==> config.mk <==
export PLATFORM = ihp-sg13g2
export DESIGN_NAME = fp_sum_accumulator
export DESIGN_NICKNAME = d
export VERILOG_FILES = /design/src/rtl/fp_sum_accumulator.sv
export SDC_FILE = /design/constraint.sdc
export NUM_CORES = 1
export LEC_CHECK = 0
export BUFFER_PORTS_ARGS = -buffer_cell sg13g2_buf_2
export CORE_UTILIZATION = 60
export DETAILED_ROUTE_END_ITERATION = 12
export PLACE_DENSITY = 0.8
export SLEW_MARGIN = 30
export SYNTH_ARGS = -nofsm -noshare
export SYNTH_HDL_FRONTEND = slang
export SYNTH_HIERARCHICAL = 1
export SYNTH_SLANG_ARGS = --single-unit
==> constraint.sdc <==
create_clock -name clk -period 8.52 [get_ports clk]
set_clock_uncertainty 0.15 [all_clocks]
set_input_delay 1.704 -clock clk [delete_from_list [all_inputs] [get_ports clk]]
set_output_delay 1.704 -clock clk [all_outputs]
set_load 0.02 [all_outputs]
==> src/rtl/fp_sum_accumulator.sv <==
`default_nettype none
// ============================================================================
// Module      : fp_sum_accumulator (with combinational fp_add_subtract)
// Description : Streams a burst of IEEE-754 single values into one running
//               sum for the softmax denominator. The optional overflow flag
//               is built only when FP_ACC_OVF_DETECT_EN is defined.
// Revision    : 1.0 - initial release
// ============================================================================

module fp_add_subtract (
    input  logic [31:0] a,
    input  logic [31:0] b,
    input  logic        sub,
    output logic [31:0] y
);
    logic        w_sa, w_sb, w_sl, w_ss;
    logic [7:0]  w_ea, w_eb, w_xa, w_xb, w_xl, w_xs, w_d;
    logic [23:0] w_ma, w_mb, w_ml, w_ms;
    logic        w_a_nan, w_b_nan, w_a_inf, w_b_inf;
    logic [49:0] w_ext, w_shifted;
    logic [26:0] w_big, w_small, w_norm;
    logic [27:0] w_sum;
    logic [4:0]  w_lz, w_shamt;
    logic [8:0]  w_exp_n, w_exp_f;
    logic        w_rup;
    logic [24:0] w_rounded;
    logic [22:0] w_frac;

    function automatic logic [4:0] lzc27(input logic [26:0] v);
        logic [4:0] n;
        logic       found;
        n     = 5'd27;
        found = 1'b0;
        for (int i = 26; i >= 0; i--) begin
            if (!found && v[i]) begin
                n     = 5'(26 - i);
                found = 1'b1;
            end
        end
        return n;
    endfunction

    always_comb begin
        w_sa    = a[31];
        w_sb    = b[31] ^ sub;
        w_ea    = a[30:23];
        w_eb    = b[30:23];
        w_a_nan = (&w_ea) && (|a[22:0]);
        w_b_nan = (&w_eb) && (|b[22:0]);
        w_a_inf = (&w_ea) && !(|a[22:0]);
        w_b_inf = (&w_eb) && !(|b[22:0]);
        // Subnormals have no hidden bit and share the exponent of 2^-126.
        w_ma    = {|w_ea, a[22:0]};
        w_mb    = {|w_eb, b[22:0]};
        w_xa    = (w_ea == 8'd0) ? 8'd1 : w_ea;
        w_xb    = (w_eb == 8'd0) ? 8'd1 : w_eb;

        if (a[30:0] >= b[30:0]) begin
            w_sl = w_sa; w_xl = w_xa; w_ml = w_ma;
            w_ss = w_sb; w_xs = w_xb; w_ms = w_mb;
        end else begin
            w_sl = w_sb; w_xl = w_xb; w_ml = w_mb;
            w_ss = w_sa; w_xs = w_xa; w_ms = w_ma;
        end

        // Align: 24 mantissa bits, guard, round, then a sticky OR of the rest.
        w_d       = w_xl - w_xs;
        w_ext     = {w_ms, 26'd0};
        w_shifted = w_ext >> w_d;
        w_small   = {w_shifted[49:24], |w_shifted[23:0]};
        w_big     = {w_ml, 3'b000};
        w_sum     = (w_sl == w_ss) ? ({1'b0, w_big} + {1'b0, w_small})
                                   : ({1'b0, w_big} - {1'b0, w_small});

        w_lz    = lzc27(w_sum[26:0]);
        w_shamt = 5'd0;
        if (w_sum[27]) begin
            w_norm  = {w_sum[27:2], w_sum[1] | w_sum[0]};
            w_exp_n = {1'b0, w_xl} + 9'd1;
        end else if ({4'd0, w_lz} < {1'b0, w_xl}) begin
            w_shamt = w_lz;
            w_norm  = w_sum[26:0] << w_shamt;
            w_exp_n = {1'b0, w_xl} - {4'd0, w_lz};
        end else begin
            // Normalising fully would underflow; stop at the subnormal range.
            w_shamt = 5'(w_xl - 8'd1);
            w_norm  = w_sum[26:0] << w_shamt;
            w_exp_n = 9'd0;
        end

        w_rup     = w_norm[2] & (w_norm[1] | w_norm[0] | w_norm[3]);
        w_rounded = {1'b0, w_norm[26:3]} + {24'd0, w_rup};
        if (w_rounded[24]) begin
            w_exp_f = w_exp_n + 9'd1;
            w_frac  = w_rounded[23:1];
        end else if (w_exp_n == 9'd0 && w_rounded[23]) begin
            w_exp_f = 9'd1;
            w_frac  = w_rounded[22:0];
        end else begin
            w_exp_f = w_exp_n;
            w_frac  = w_rounded[22:0];
        end

        if (w_a_nan || w_b_nan || (w_a_inf && w_b_inf && (w_sa != w_sb)))
            y = 32'h7FC0_0000;
        else if (w_a_inf)
            y = {w_sa, 8'hFF, 23'd0};
        else if (w_b_inf)
            y = {w_sb, 8'hFF, 23'd0};
        else if (w_sum == 28'd0)
            y = {w_sl & w_ss, 31'd0};
        else if (w_exp_f >= 9'd255)
            y = {w_sl, 8'hFF, 23'd0};
        else
            y = {w_sl, w_exp_f[7:0], w_frac};
    end
endmodule

module fp_sum_accumulator #(
    parameter int DATA_WIDTH  = 32,
    parameter int COUNT_WIDTH = 8
) (
    input  logic                   clk,
    input  logic                   rst,
    input  logic                   start,
    input  logic [COUNT_WIDTH-1:0] len,
    input  logic                   in_valid,
    output logic                   in_ready,
    input  logic [DATA_WIDTH-1:0]  in_data,
    output logic                   sum_valid,
    output logic [DATA_WIDTH-1:0]  sum_data,
    output logic                   busy,
    output logic                   ovf
);
    typedef enum logic [1:0] {
        S_IDLE  = 2'd0,
        S_ACCUM = 2'd1,
        S_DONE  = 2'd2
    } state_t;

    state_t                 r_state;
    logic [DATA_WIDTH-1:0]  r_acc;
    logic [COUNT_WIDTH-1:0] r_cnt;
    logic [DATA_WIDTH-1:0]  r_sum_data;
    logic                   r_sum_valid;
    logic                   r_in_ready;
    logic                   r_busy;
    logic [DATA_WIDTH-1:0]  w_add;
    logic                   w_beat;

    fp_add_subtract u_add (
        .a   (r_acc),
        .b   (in_data),
        .sub (1'b0),
        .y   (w_add)
    );

    // r_in_ready is high exactly while in ACCUM.
    assign w_beat = in_valid && r_in_ready;

    always_ff @(posedge clk or posedge rst) begin
        if (rst) begin
            r_state     <= S_IDLE;
            r_acc       <= '0;
            r_cnt       <= '0;
            r_sum_data  <= '0;
            r_sum_valid <= 1'b0;
            r_in_ready  <= 1'b0;
            r_busy      <= 1'b0;
        end else begin
            r_sum_valid <= 1'b0;
            case (r_state)
                S_IDLE: begin
                    if (start) begin
                        r_acc  <= '0;
                        r_busy <= 1'b1;
                        if (len != '0) begin
                            r_cnt      <= len;
                            r_in_ready <= 1'b1;
                            r_state    <= S_ACCUM;
                        end else begin
                            r_cnt       <= '0;
                            r_sum_data  <= '0;
                            r_sum_valid <= 1'b1;
                            r_state     <= S_DONE;
                        end
                    end
                end
                S_ACCUM: begin
                    if (w_beat) begin
                        r_acc <= w_add;
                        r_cnt <= r_cnt - 1'b1;
                        if (r_cnt == COUNT_WIDTH'(1)) begin
                            r_in_ready  <= 1'b0;
                            r_sum_data  <= w_add;
                            r_sum_valid <= 1'b1;
                            r_state     <= S_DONE;
                        end
                    end
                end
                S_DONE: begin
                    r_busy  <= 1'b0;
                    r_state <= S_IDLE;
                end
                default: begin
                    r_in_ready <= 1'b0;
                    r_busy     <= 1'b0;
                    r_state    <= S_IDLE;
                end
            endcase
        end
    end

`ifdef FP_ACC_OVF_DETECT_EN
    logic r_ovf;

    always_ff @(posedge clk or posedge rst) begin
        if (rst)
            r_ovf <= 1'b0;
        else if (r_state == S_IDLE && start)
            r_ovf <= 1'b0;
        else if (w_beat && (&w_add[30:23]))
            r_ovf <= 1'b1;
    end

    assign ovf = r_ovf;
`else
    assign ovf = 1'b0;
`endif

    assign in_ready  = r_in_ready;
    assign sum_valid = r_sum_valid;
    assign sum_data  = r_sum_data;
    assign busy      = r_busy;
endmodule

`default_nettype wire

; ---- After elaboration in Yosys (flattened, before gate mapping)
; Cells that the tools add are included.
[op_classes]
div = 0
muxes = 103
n_reduce_logical = 83
n_addsub = 9
multipliers = 0
order_cmp = 3
n_eq_ne = 10
bitwise = 7
shifts = 3
[ops]
columns = cell, n
row1 = two-way mux 32 bit, 10
row2 = two-way mux 5 bit, 27
row3 = one-hot mux 32 bit (2 select lines), 2
row4 = two-way mux 8 bit, 7
row5 = two-way mux 27 bit, 2
row6 = << shifter 27 x 5 -> 27 bit, 2
row7 = >> shifter 50 x 8 -> 50 bit, 1
row8 = two-way mux 24 bit, 2
row9 = OR reduction 23 bit, 2
row10 = two-way mux 1 bit, 37
row11 = two-way mux 9 bit, 4
row12 = logical AND 1 bit, 34
row13 = greater-or-equal comparator 31 bit, 1
row14 = two-way mux 31 bit, 1
row15 = adder 27 x 27 -> 28 bit, 1
row16 = logical NOT 1 bit, 28
row17 = logical NOT 28 bit, 1
row18 = two-way mux 28 bit, 1
row19 = subtractor 27 x 27 -> 28 bit, 1
row20 = adder 24 x 1 -> 25 bit, 1
row21 = OR reduction 24 bit, 1
row22 = two-way mux 23 bit, 1
row23 = logical NOT 8 bit, 2
row24 = one-hot mux 8 bit (2 select lines), 1
row25 = 31 further kinds, 48
[totals]
wordCells = 225
inputBits = 44
reg_bits = 77
n_memories = 0
output_inout_bits = 36
romBits = 0
ram_bits = 0
latch_bits = 0

; ---- Longest topological paths before layout
; Gate-level depths: netlist of run 1.
[depth]
ltp_word = 106
mapped_depth = 63
mapped_depth_nobuf = 37

; ---- Modules after synthesis
; Netlist of run 1, hierarchy kept.
[by_module_without_submodules]
columns = mod, cells_per_inst, seq_area_each_um2, n_inst, area_per_inst_um2
row1 = fp_add_subtract, 2540, 0.0, 1, 27145.0
row2 = fp_sum_accumulator, 376, 3772.1, 1, 6760.4

; ---- Least setup slack after synthesis of run 1
; No wires, ideal clock.
[synth_path]
kind = input to register
from = in in_data[24]
to = reg r_sum_data[20] (netlist: sum_data[20])
path_stages = 56
path_slack_ps = 199
setup_ps = 122
arrival_time_ps = 8049
path_buffers = 20
t_required_ps = 8248
cell_sequence = buf_16 -> nor4_2 -> a21oi_2 -> buf_8 -> o21ai_1 -> and2_1 -> buf_4 -> xnor2_1 -> buf_4 -> buf_4 -> mux4_1 -> mux2_2 -> nor3_2 -> or3_1 -> buf_8 -> nand3b_1 -> o21ai_1 -> nand3b_1 -> (+20 left out) -> buf_2 -> or2_1 -> buf_2 -> a22oi_1 -> a221oi_1 -> buf_2 -> nand3_1 -> buf_2 -> nor4_1 -> buf_4 -> and4_1 -> buf_8 -> a21oi_2 -> o21ai_1 -> buf_8 -> buf_16 -> nor2_2 -> mux2_1
[synth_via]
elab_chain_cells = 106
elab_cells_between_ends = 160
classes_between = 8 x add/sub / 3 x order compare / 1 x eq/ne / 3 x shift / 76 x mux / 4 x bitwise / 65 x reduce/logical
[synth_rtl]
columns = item, line
row1 = from (decl), 129  ; input logic [DATA_WIDTH-1:0] in_data,
row2 = "parallel branches: the longest is 102 deep, another holds greater-or-equal comparator 31 bit", -
row3 = two-way mux 32 bit (*), 104  ; if (w_a_nan || w_b_nan || (w_a_inf && w_b_inf && (w_sa != w_sb)))
row4 = net w_add[20], 148  ; logic [DATA_WIDTH-1:0] w_add;
row5 = two-way mux 32 bit (*), 193  ; if (r_cnt == COUNT_WIDTH'(1)) begin
row6 = two-way mux 32 bit (*), 190  ; if (w_beat) begin
row7 = one-hot mux 32 bit (2 select lines) (*), 172  ; case (r_state)
row8 = to (signal assigned), 195  ; r_sum_data <= w_add;
row9 = to (decl), 144  ; logic [DATA_WIDTH-1:0] r_sum_data;
; Mark *: on every way through the listed nets, which the timed path passes. The select of a mux whose other input is x is not followed.
; A chain may end at the register's enable or synchronous reset.

; ---- Final worst setup path of run 1
[layout_path]
from = in in_data[28]
to = reg r_acc[14]
[layout_via]
elab_chain_cells = 105
elab_cells_between_ends = 159
classes_between = 8 x add/sub / 3 x order compare / 1 x eq/ne / 3 x shift / 75 x mux / 4 x bitwise / 65 x reduce/logical
[layout_rtl]
columns = item, line
row1 = "parallel branches: the longest is 102 deep, another holds greater-or-equal comparator 31 bit", -
row2 = two-way mux 32 bit (*), 104
row3 = net w_add[14], 148
row4 = two-way mux 32 bit (*), 190
row5 = one-hot mux 32 bit (2 select lines) (*), 172
row6 = to (signal assigned), 191  ; r_acc <= w_add;
row7 = to (decl), 142  ; logic [DATA_WIDTH-1:0] r_acc;
; Marked as above.

==> flow_summary.json, run 1 <==
{
  "status": "finished with violations",
  "violations": "fanout limit, setup timing",
  "place_congestion": 0.6883,
  "dieHeight_um": 272.7,
  "routed_wl_um": 150600,
  "fp-row-count": 62,
  "cts-buffers-inserted": 17,
  "synth_top_cell_by_area": "dfrbpq_1",
  "area_growth_pct": 22.57,
  "core_area_um2": 55570,
  "crit_path_frequent_cell": "buf_2",
  "muxShareOfSynthArea_pct": 10.55,
  "synth_xor_xnor_area_share_pct": 4.238,
  "cts_buffer_depth": 2,
  "tns_ns": -98.90,
  "critical_path_required_ns": 8.48,
  "grt-ovfl-total": 0,
  "worstPathMaxFanout": 8,
  "path_buf_inv": 19,
  "hold_viol": 0,
  "stdcell_area_um2": 41560,
  "final_nets": 3865,
  "cp-start-kind": "primary input",
  "vias_per_cell": 8.539,
  "rsz0062_at_grt": "true",
  "most-common-layout-cells": "buf_1 (1040), o21ai_1 (261), nand2_1 (229), a21oi_1 (200), buf_2 (200)",
  "dp_hpwl_um": 92880,
  "clock_latency_ns": 0.31,
  "path_clk_slew_ns": 0.03,
  "grt_pass1_vias": 25700,
  "fin_cells": 3822,
  "cts_tree": "built",
  "synth_top_area_share_pct": 11.13,
  "synth_comb_area_leader": "simple AND/OR/NAND/NOR gates",
  "synth-simple-area-share_pct": 33.57,
  "worst_path_max_delay_cell": "nor4_1",
  "grt_first_pass_wirelength_um": 185600,
  "cp_data_arrival_time_ns": 10.22,
  "tightestPinTransition_ns": 0.9200,
  "drv_fanout": 1,
  "netlist_area_um2": 33910,
  "finalCritPeriodShare_pct": 120.4,
  "antenna_found_initial": 3,
  "cts_sinks": 77,
  "yosysUniqueCellTypes": 43,
  "setup_viol": 64,
  "die_width_um": 272.7,
  "min_path_type": "register to register",
  "tap_cells": 0,
  "ios": 80,
  "drive_gt1_share_pct": 12.22,
  "critPathKind": "primary input to register",
  "cpPeakStageDelay_ns": 0.35,
  "avgSynthCellArea_um2": 11.63,
  "syn_inst": 2916,
  "num_antenna_cells": 0,
  "period_needed_ns": 10.26,
  "ant_nets": 0,
  "h-tree-depth": 4,
  "maxSlewViolCount": 0,
  "relSlewSlack_pct": 63.31,
  "critPathTopFamily": "simple AND/OR/NAND/NOR gates",
  "setup_ws_ns": -1.739,
  "yosysWarnings": 4,
  "dr_total_vias": 32640,
  "root_buffer": "buf_8",
  "placedCellCount": 3586,
  "drc": 0,
  "initial_utilization_pct": 61.02,
  "synth_area_leaders": "dfrbpq_1 (11%), mux2_1 (7.1%), o21ai_1 (7.0%)",
  "die_area_um2": 74380,
  "dr.first_iter.drc_count": 6258,
  "drv_cap": 0,
  "grt_use_total_pct": 21.35,
  "dpl-instance-area_um2": 38160,
  "ys_seq_area_share_pct": 11.13,
  "worst_setup_path_end_kind": "register",
  "synth_compound_area_share_pct": 24.24,
  "fmaxAchievable_mhz": 97.47,
  "portBuffers": 78,
  "routedWlPerCell_um": 39.39,
  "final_common_cell": "buf_1",
  "ys_seq_elements": 77,
  "drt_pass1_iterations": 12,
  "grt_max_degree": 17
}
==> Yosys cell counts, drive strengths merged <==
cell type and count:
and2 96, a22oi 56, or4 22, nor3 93
mux2 134, a21oi 256, nand2b 65, and3 37
o21ai 261, buf 434, nand4 64, a221oi 99
tielo 1, nor2b 33, nand3b 21, nor2 218
nand2 237, or2 45, or3 34, a21o 108
nand3 168, and4 21, xnor2 69, nor4 65
xor2 30, inv 142, dfrbpq 77, mux4 30
==> registers in the layout (all words and copies together) (netlist names) <==
name and count:
sum_data 32, r_acc 32, r_state 2, busy 1
sum_valid 1, in_ready 1, r_cnt 8
==> metal layers <==
| layer | wire (µm) | global-route usage, % | up-vias | part of all wire (%) |
|---|---|---|---|---|
| Metal1 | - | - | 12110 | - |
| Metal4 | 43660 | 9.251 | 1180 | 29 |
| Metal2 | 48010 | 48.17 | 13930 | 32 |
| Metal3 | 52500 | 30.27 | 5418 | 35 |
| Metal5 | 6386 | 0.3875 | - | 4.2 |
==> worst register-to-register path: cells and delay by family (launching register included) <==
kind	cells	stage delay, ns
buffers and inverters	19	2.71
AND/OR/NAND/NOR	17	2.67
XOR/XNOR	3	0.63
flip-flops	1	0.24
AO/OA/AOI/OAI	14	2.22
multiplexers	2	0.51
==> per-stage QoR <==
step,utilization [%],worst slack (ns),hold WS (ns)
after floorplan,-,0.1991,0.1231
after global placement,68.66,-0.2563,0.1407
after detailed placement,68.66,-0.5869,0.1529
after CTS,71.67,0.0002229,0.1921
after global routing,74.79,-1.554,0.2226
final,74.79,-1.739,0.2207
==> layout make-up <==
class                      instances  area [µm²]
clock buffer                      17       749.3
clock inverter                     3       16.33
fill                            2041       14010
inverter                         142       772.9
multi-input combinational       2262       25090
sequential                        77        3772
tie                                2       14.52
timing repair buffer            1319       11150
==> path summary, 6_finish.rpt <==
| kind | from | endpoint | slack (ns) | cells past startpoint |
|---|---|---|---|---|
| setup / recovery | in_data[28] | r_acc[14] | -1.74 | 55 |
| hold / removal | r_cnt[7] | r_cnt[7] | 0.22 | 2 |
| setup reg to reg | r_acc[29] | r_acc[14] | -0.77 | 55 |
| hold reg to reg | r_cnt[7] | r_cnt[7] | 0.22 | 2 |
| max in group asynchronous | rst | r_acc[4] | 5.33 | 6 |
| min in group asynchronous | rst | busy | 1.62 | 2 |
==> kinds of logic (layout without fill, tap and decap cells) <==
kind of cell | after synthesis | in the layout
flops | 77 | 77
other cells | 1 | 2
compound gates | 780 | 780
simple gates | 1219 | 1219
xor+xnor | 99 | 99
mux | 164 | 164
buf+inv | 576 | 1481
==> repair_timing <==
action / 4_1_cts / 5_1_grt
gates resized for setup: 35 / 140
hold buffers: 0 / 0
pin swaps: 49 / 154
setup buffers: 93 / 143
endpoints found under the setup margin: 62 / 64
Power of run 1 is not shown: default switching activity piles up to over one toggle a cycle in this logic, so the estimate is an artifact.
==> inputs of run 2 (changes only) <==
--- a/config.mk
+++ b/config.mk
@@ -12,5 +12,4 @@
 export SLEW_MARGIN = 30
 export SYNTH_ARGS = -nofsm -noshare
 export SYNTH_HDL_FRONTEND = slang
-export SYNTH_HIERARCHICAL = 1
 export SYNTH_SLANG_ARGS = --single-unit
==> flow_summary.json, run 2 <==
{
  "status": "finished with violations",
  "violations": "DRC, fanout limit, setup timing",
  "initial_utilization_pct": 60.58,
  "cp_data_arrival_time_ns": 10.28,
  "drv_fanout": 1,
  "yosysWarnings": 1,
  "critPathKind": "primary input to register",
  "yosysUniqueCellTypes": 40,
  "maxUsedRoutingLayer": "Metal5",
  "min_from": "busy",
  "root_buffer": "buf_8",
  "wirelength_metal2_um": 50460,
  "routed_wl_um": 155300,
  "core_area_um2": 55230,
  "yosysMostFrequentCell": "nand2_1",
  "antenna_found_initial": 0,
  "syn_inst": 2767,
  "grt_first_pass_wirelength_um": 191900,
  "place_congestion": 0.7052,
  "final_common_cell": "buf_1",
  "h-tree-depth": 4,
  "synth_fp_nets": 2811,
  "fmaxAchievable_mhz": 97.44,
  "worst_path_max_delay_cell": "a221oi_1",
  "grt_pass1_vias": 26020,
  "nFillCells": 2008,
  "dp_hpwl_um": 90410,
  "clock_latency_ns": 0.33,
  "wl_metal3_um": 50470,
  "grt_use_total_pct": 22.46,
  "die_width_um": 271.1,
  "fp-row-count": 62,
  "synth_ff_type": "dfrbpq_1",
  "drv_cap": 0,
  "metal4_length_um": 47870,
  "min_path_type": "register to register",
  "drc": 6,
  "portBuffers": 78,
  "grt_max_degree": 17,
  "period_needed_ns": 10.26,
  "ys_seq_area_share_pct": 11.27,
  "setup_viol": 62,
  "worstReg2RegEnd": "r_acc[25]",
  "cts_buffer_depth": 2,
  "ys_seq_elements": 77,
  "critical_path_required_ns": 8.53,
  "multi_input_area_um2": 25120,
  "synth_top_area_share_pct": 11.27,
  "worstPathMaxFanout": 8,
  "path_clk_slew_ns": 0.03,
  "cp-start-kind": "primary input",
  "ant_nets": 0,
  "hold_viol": 0,
  "holdPathStages": 2,
  "holdWs_ns": 0.1485,
  "maxSlewViolCount": 0,
  "tap_cells": 0,
  "crit_path_frequent_cell": "buf_1",
  "most-common-layout-cells": "buf_1 (1047), nand2_1 (278), buf_2 (261), o21ai_1 (193), nor2_1 (181)",
  "netlist_area_um2": 33460,
  "synth_top_cell_by_area": "dfrbpq_1",
  "cts-buffers-inserted": 17,
  "crit_start": "in_data[26]",
  "r2r_cells": 55,
  "ios": 80,
  "area_growth_pct": 26.74,
  "synth_area_leaders": "dfrbpq_1 (11%), mux2_1 (7.6%), mux4_1 (6.9%)",
  "dieHeight_um": 271.1,
  "grt-ovfl-total": 0,
  "routedWlPerCell_um": 41.34,
  "num_antenna_cells": 0,
  "worst_setup_path_end_kind": "register",
  "dr_total_vias": 32810,
  "regArea_um2": 3772,
  "dr.first_iter.drc_count": 6127,
  "setup_ws_ns": -1.743,
  "min_to": "busy",
  "drive_gt1_share_pct": 14.80,
  "avgSynthCellArea_um2": 12.09,
  "r2r_slack_ns": -0.71,
  "tightestPinTransition_ns": 0.8895,
  "finalCritPeriodShare_pct": 120.5,
  "reg2reg_from": "r_acc[26]",
  "cts_tree": "built",
  "ys_top_cells_by_count": "nand2_1 (295), buf_1 (222), a21oi_1 (203), o21ai_1 (193), nor2_1 (188)",
  "die_area_um2": 73520,
  "drt_pass1_iterations": 13,
  "vias_per_cell": 8.732,
  "cts_sinks": 77,
  "rsz0062_at_grt": "true",
  "cpPeakStageDelay_ns": 0.38,
  "relSlewSlack_pct": 64.52,
  "final_nets": 3801
}
[run 2: kinds of logic after synthesis]
group / after synthesis / synth area share, %
XOR/XNOR: 96 / 4.165
flip-flops: 77 / 11.27
AND/OR/NAND/NOR: 1193 / 32.80
multiplexers: 202 / 14.59
buffers and inverters: 518 / 15.34
AO/OA/AOI/OAI: 680 / 21.80
other: 1 / 0.02169
[run 2: worst max path at each step]
stage / to
after CTS: sum_data[26]
after global routing: r_acc[23]
after global placement: sum_data[21]
final: r_acc[25]
after detailed placement: sum_data[25]
after floorplan: r_acc[7]
[run 2: timing repair]
item | 4_1_cts | 5_1_grt
setup buffers | 160 | 128
hold buffers | 0 | 0
pin swaps | 154 | 198
endpoints found under the setup margin | 62 | 62
resized for setup | 96 | 139
[run 2: routing by layer]
| metal | vias to the layer above | global-route usage [%] |
|---|---|---|
| Metal1 | 11920 | - |
| Metal2 | 13940 | 52.20 |
| Metal3 | 5678 | 29.61 |
| Metal4 | 1273 | 11.13 |
| Metal5 | - | 0.3394 |
[run 2: cell type report]
cell class	instances	area share (%)
Inverter	73	0.9413
Tie cell	1	0.01711
Multi-Input combinational cell	2171	59.23
Timing Repair Buffer	1416	29.11
Clock buffer	17	1.767
Sequential cell	77	8.895
Clock inverter	3	0.03851
[run 2: stage by stage]
stage / instance area (µm²) / setup slack [ns] / instances / TNS [ns] / utilization, %
after global placement: 38270 / -0.4873 / 3469 / -27.13 / 69.30
after CTS: 40740 / 0.0002434 / 3645 / 0 / 73.75
final: 42410 / -1.743 / 3758 / -101.26 / 76.78
after floorplan: 33460 / 0.1217 / 2767 / 0 / -
after detailed placement: 38270 / -0.7648 / 3469 / -42.87 / 69.30
after global routing: 42410 / -1.630 / 3758 / -96.02 / 76.78
[run 2: worst max-delay path: cells and delay by family]
| family | cells | cell delay (ns) |
|---|---|---|
| AOI/OAI and AO/OA | 14 | 2.58 |
| xor gates and xnor gates | 3 | 0.56 |
| muxes | 1 | 0.28 |
| buffers and inverters | 21 | 2.37 |
| and+or+nand+nor | 17 | 2.67 |
Power of run 2 is left out for the same reason.
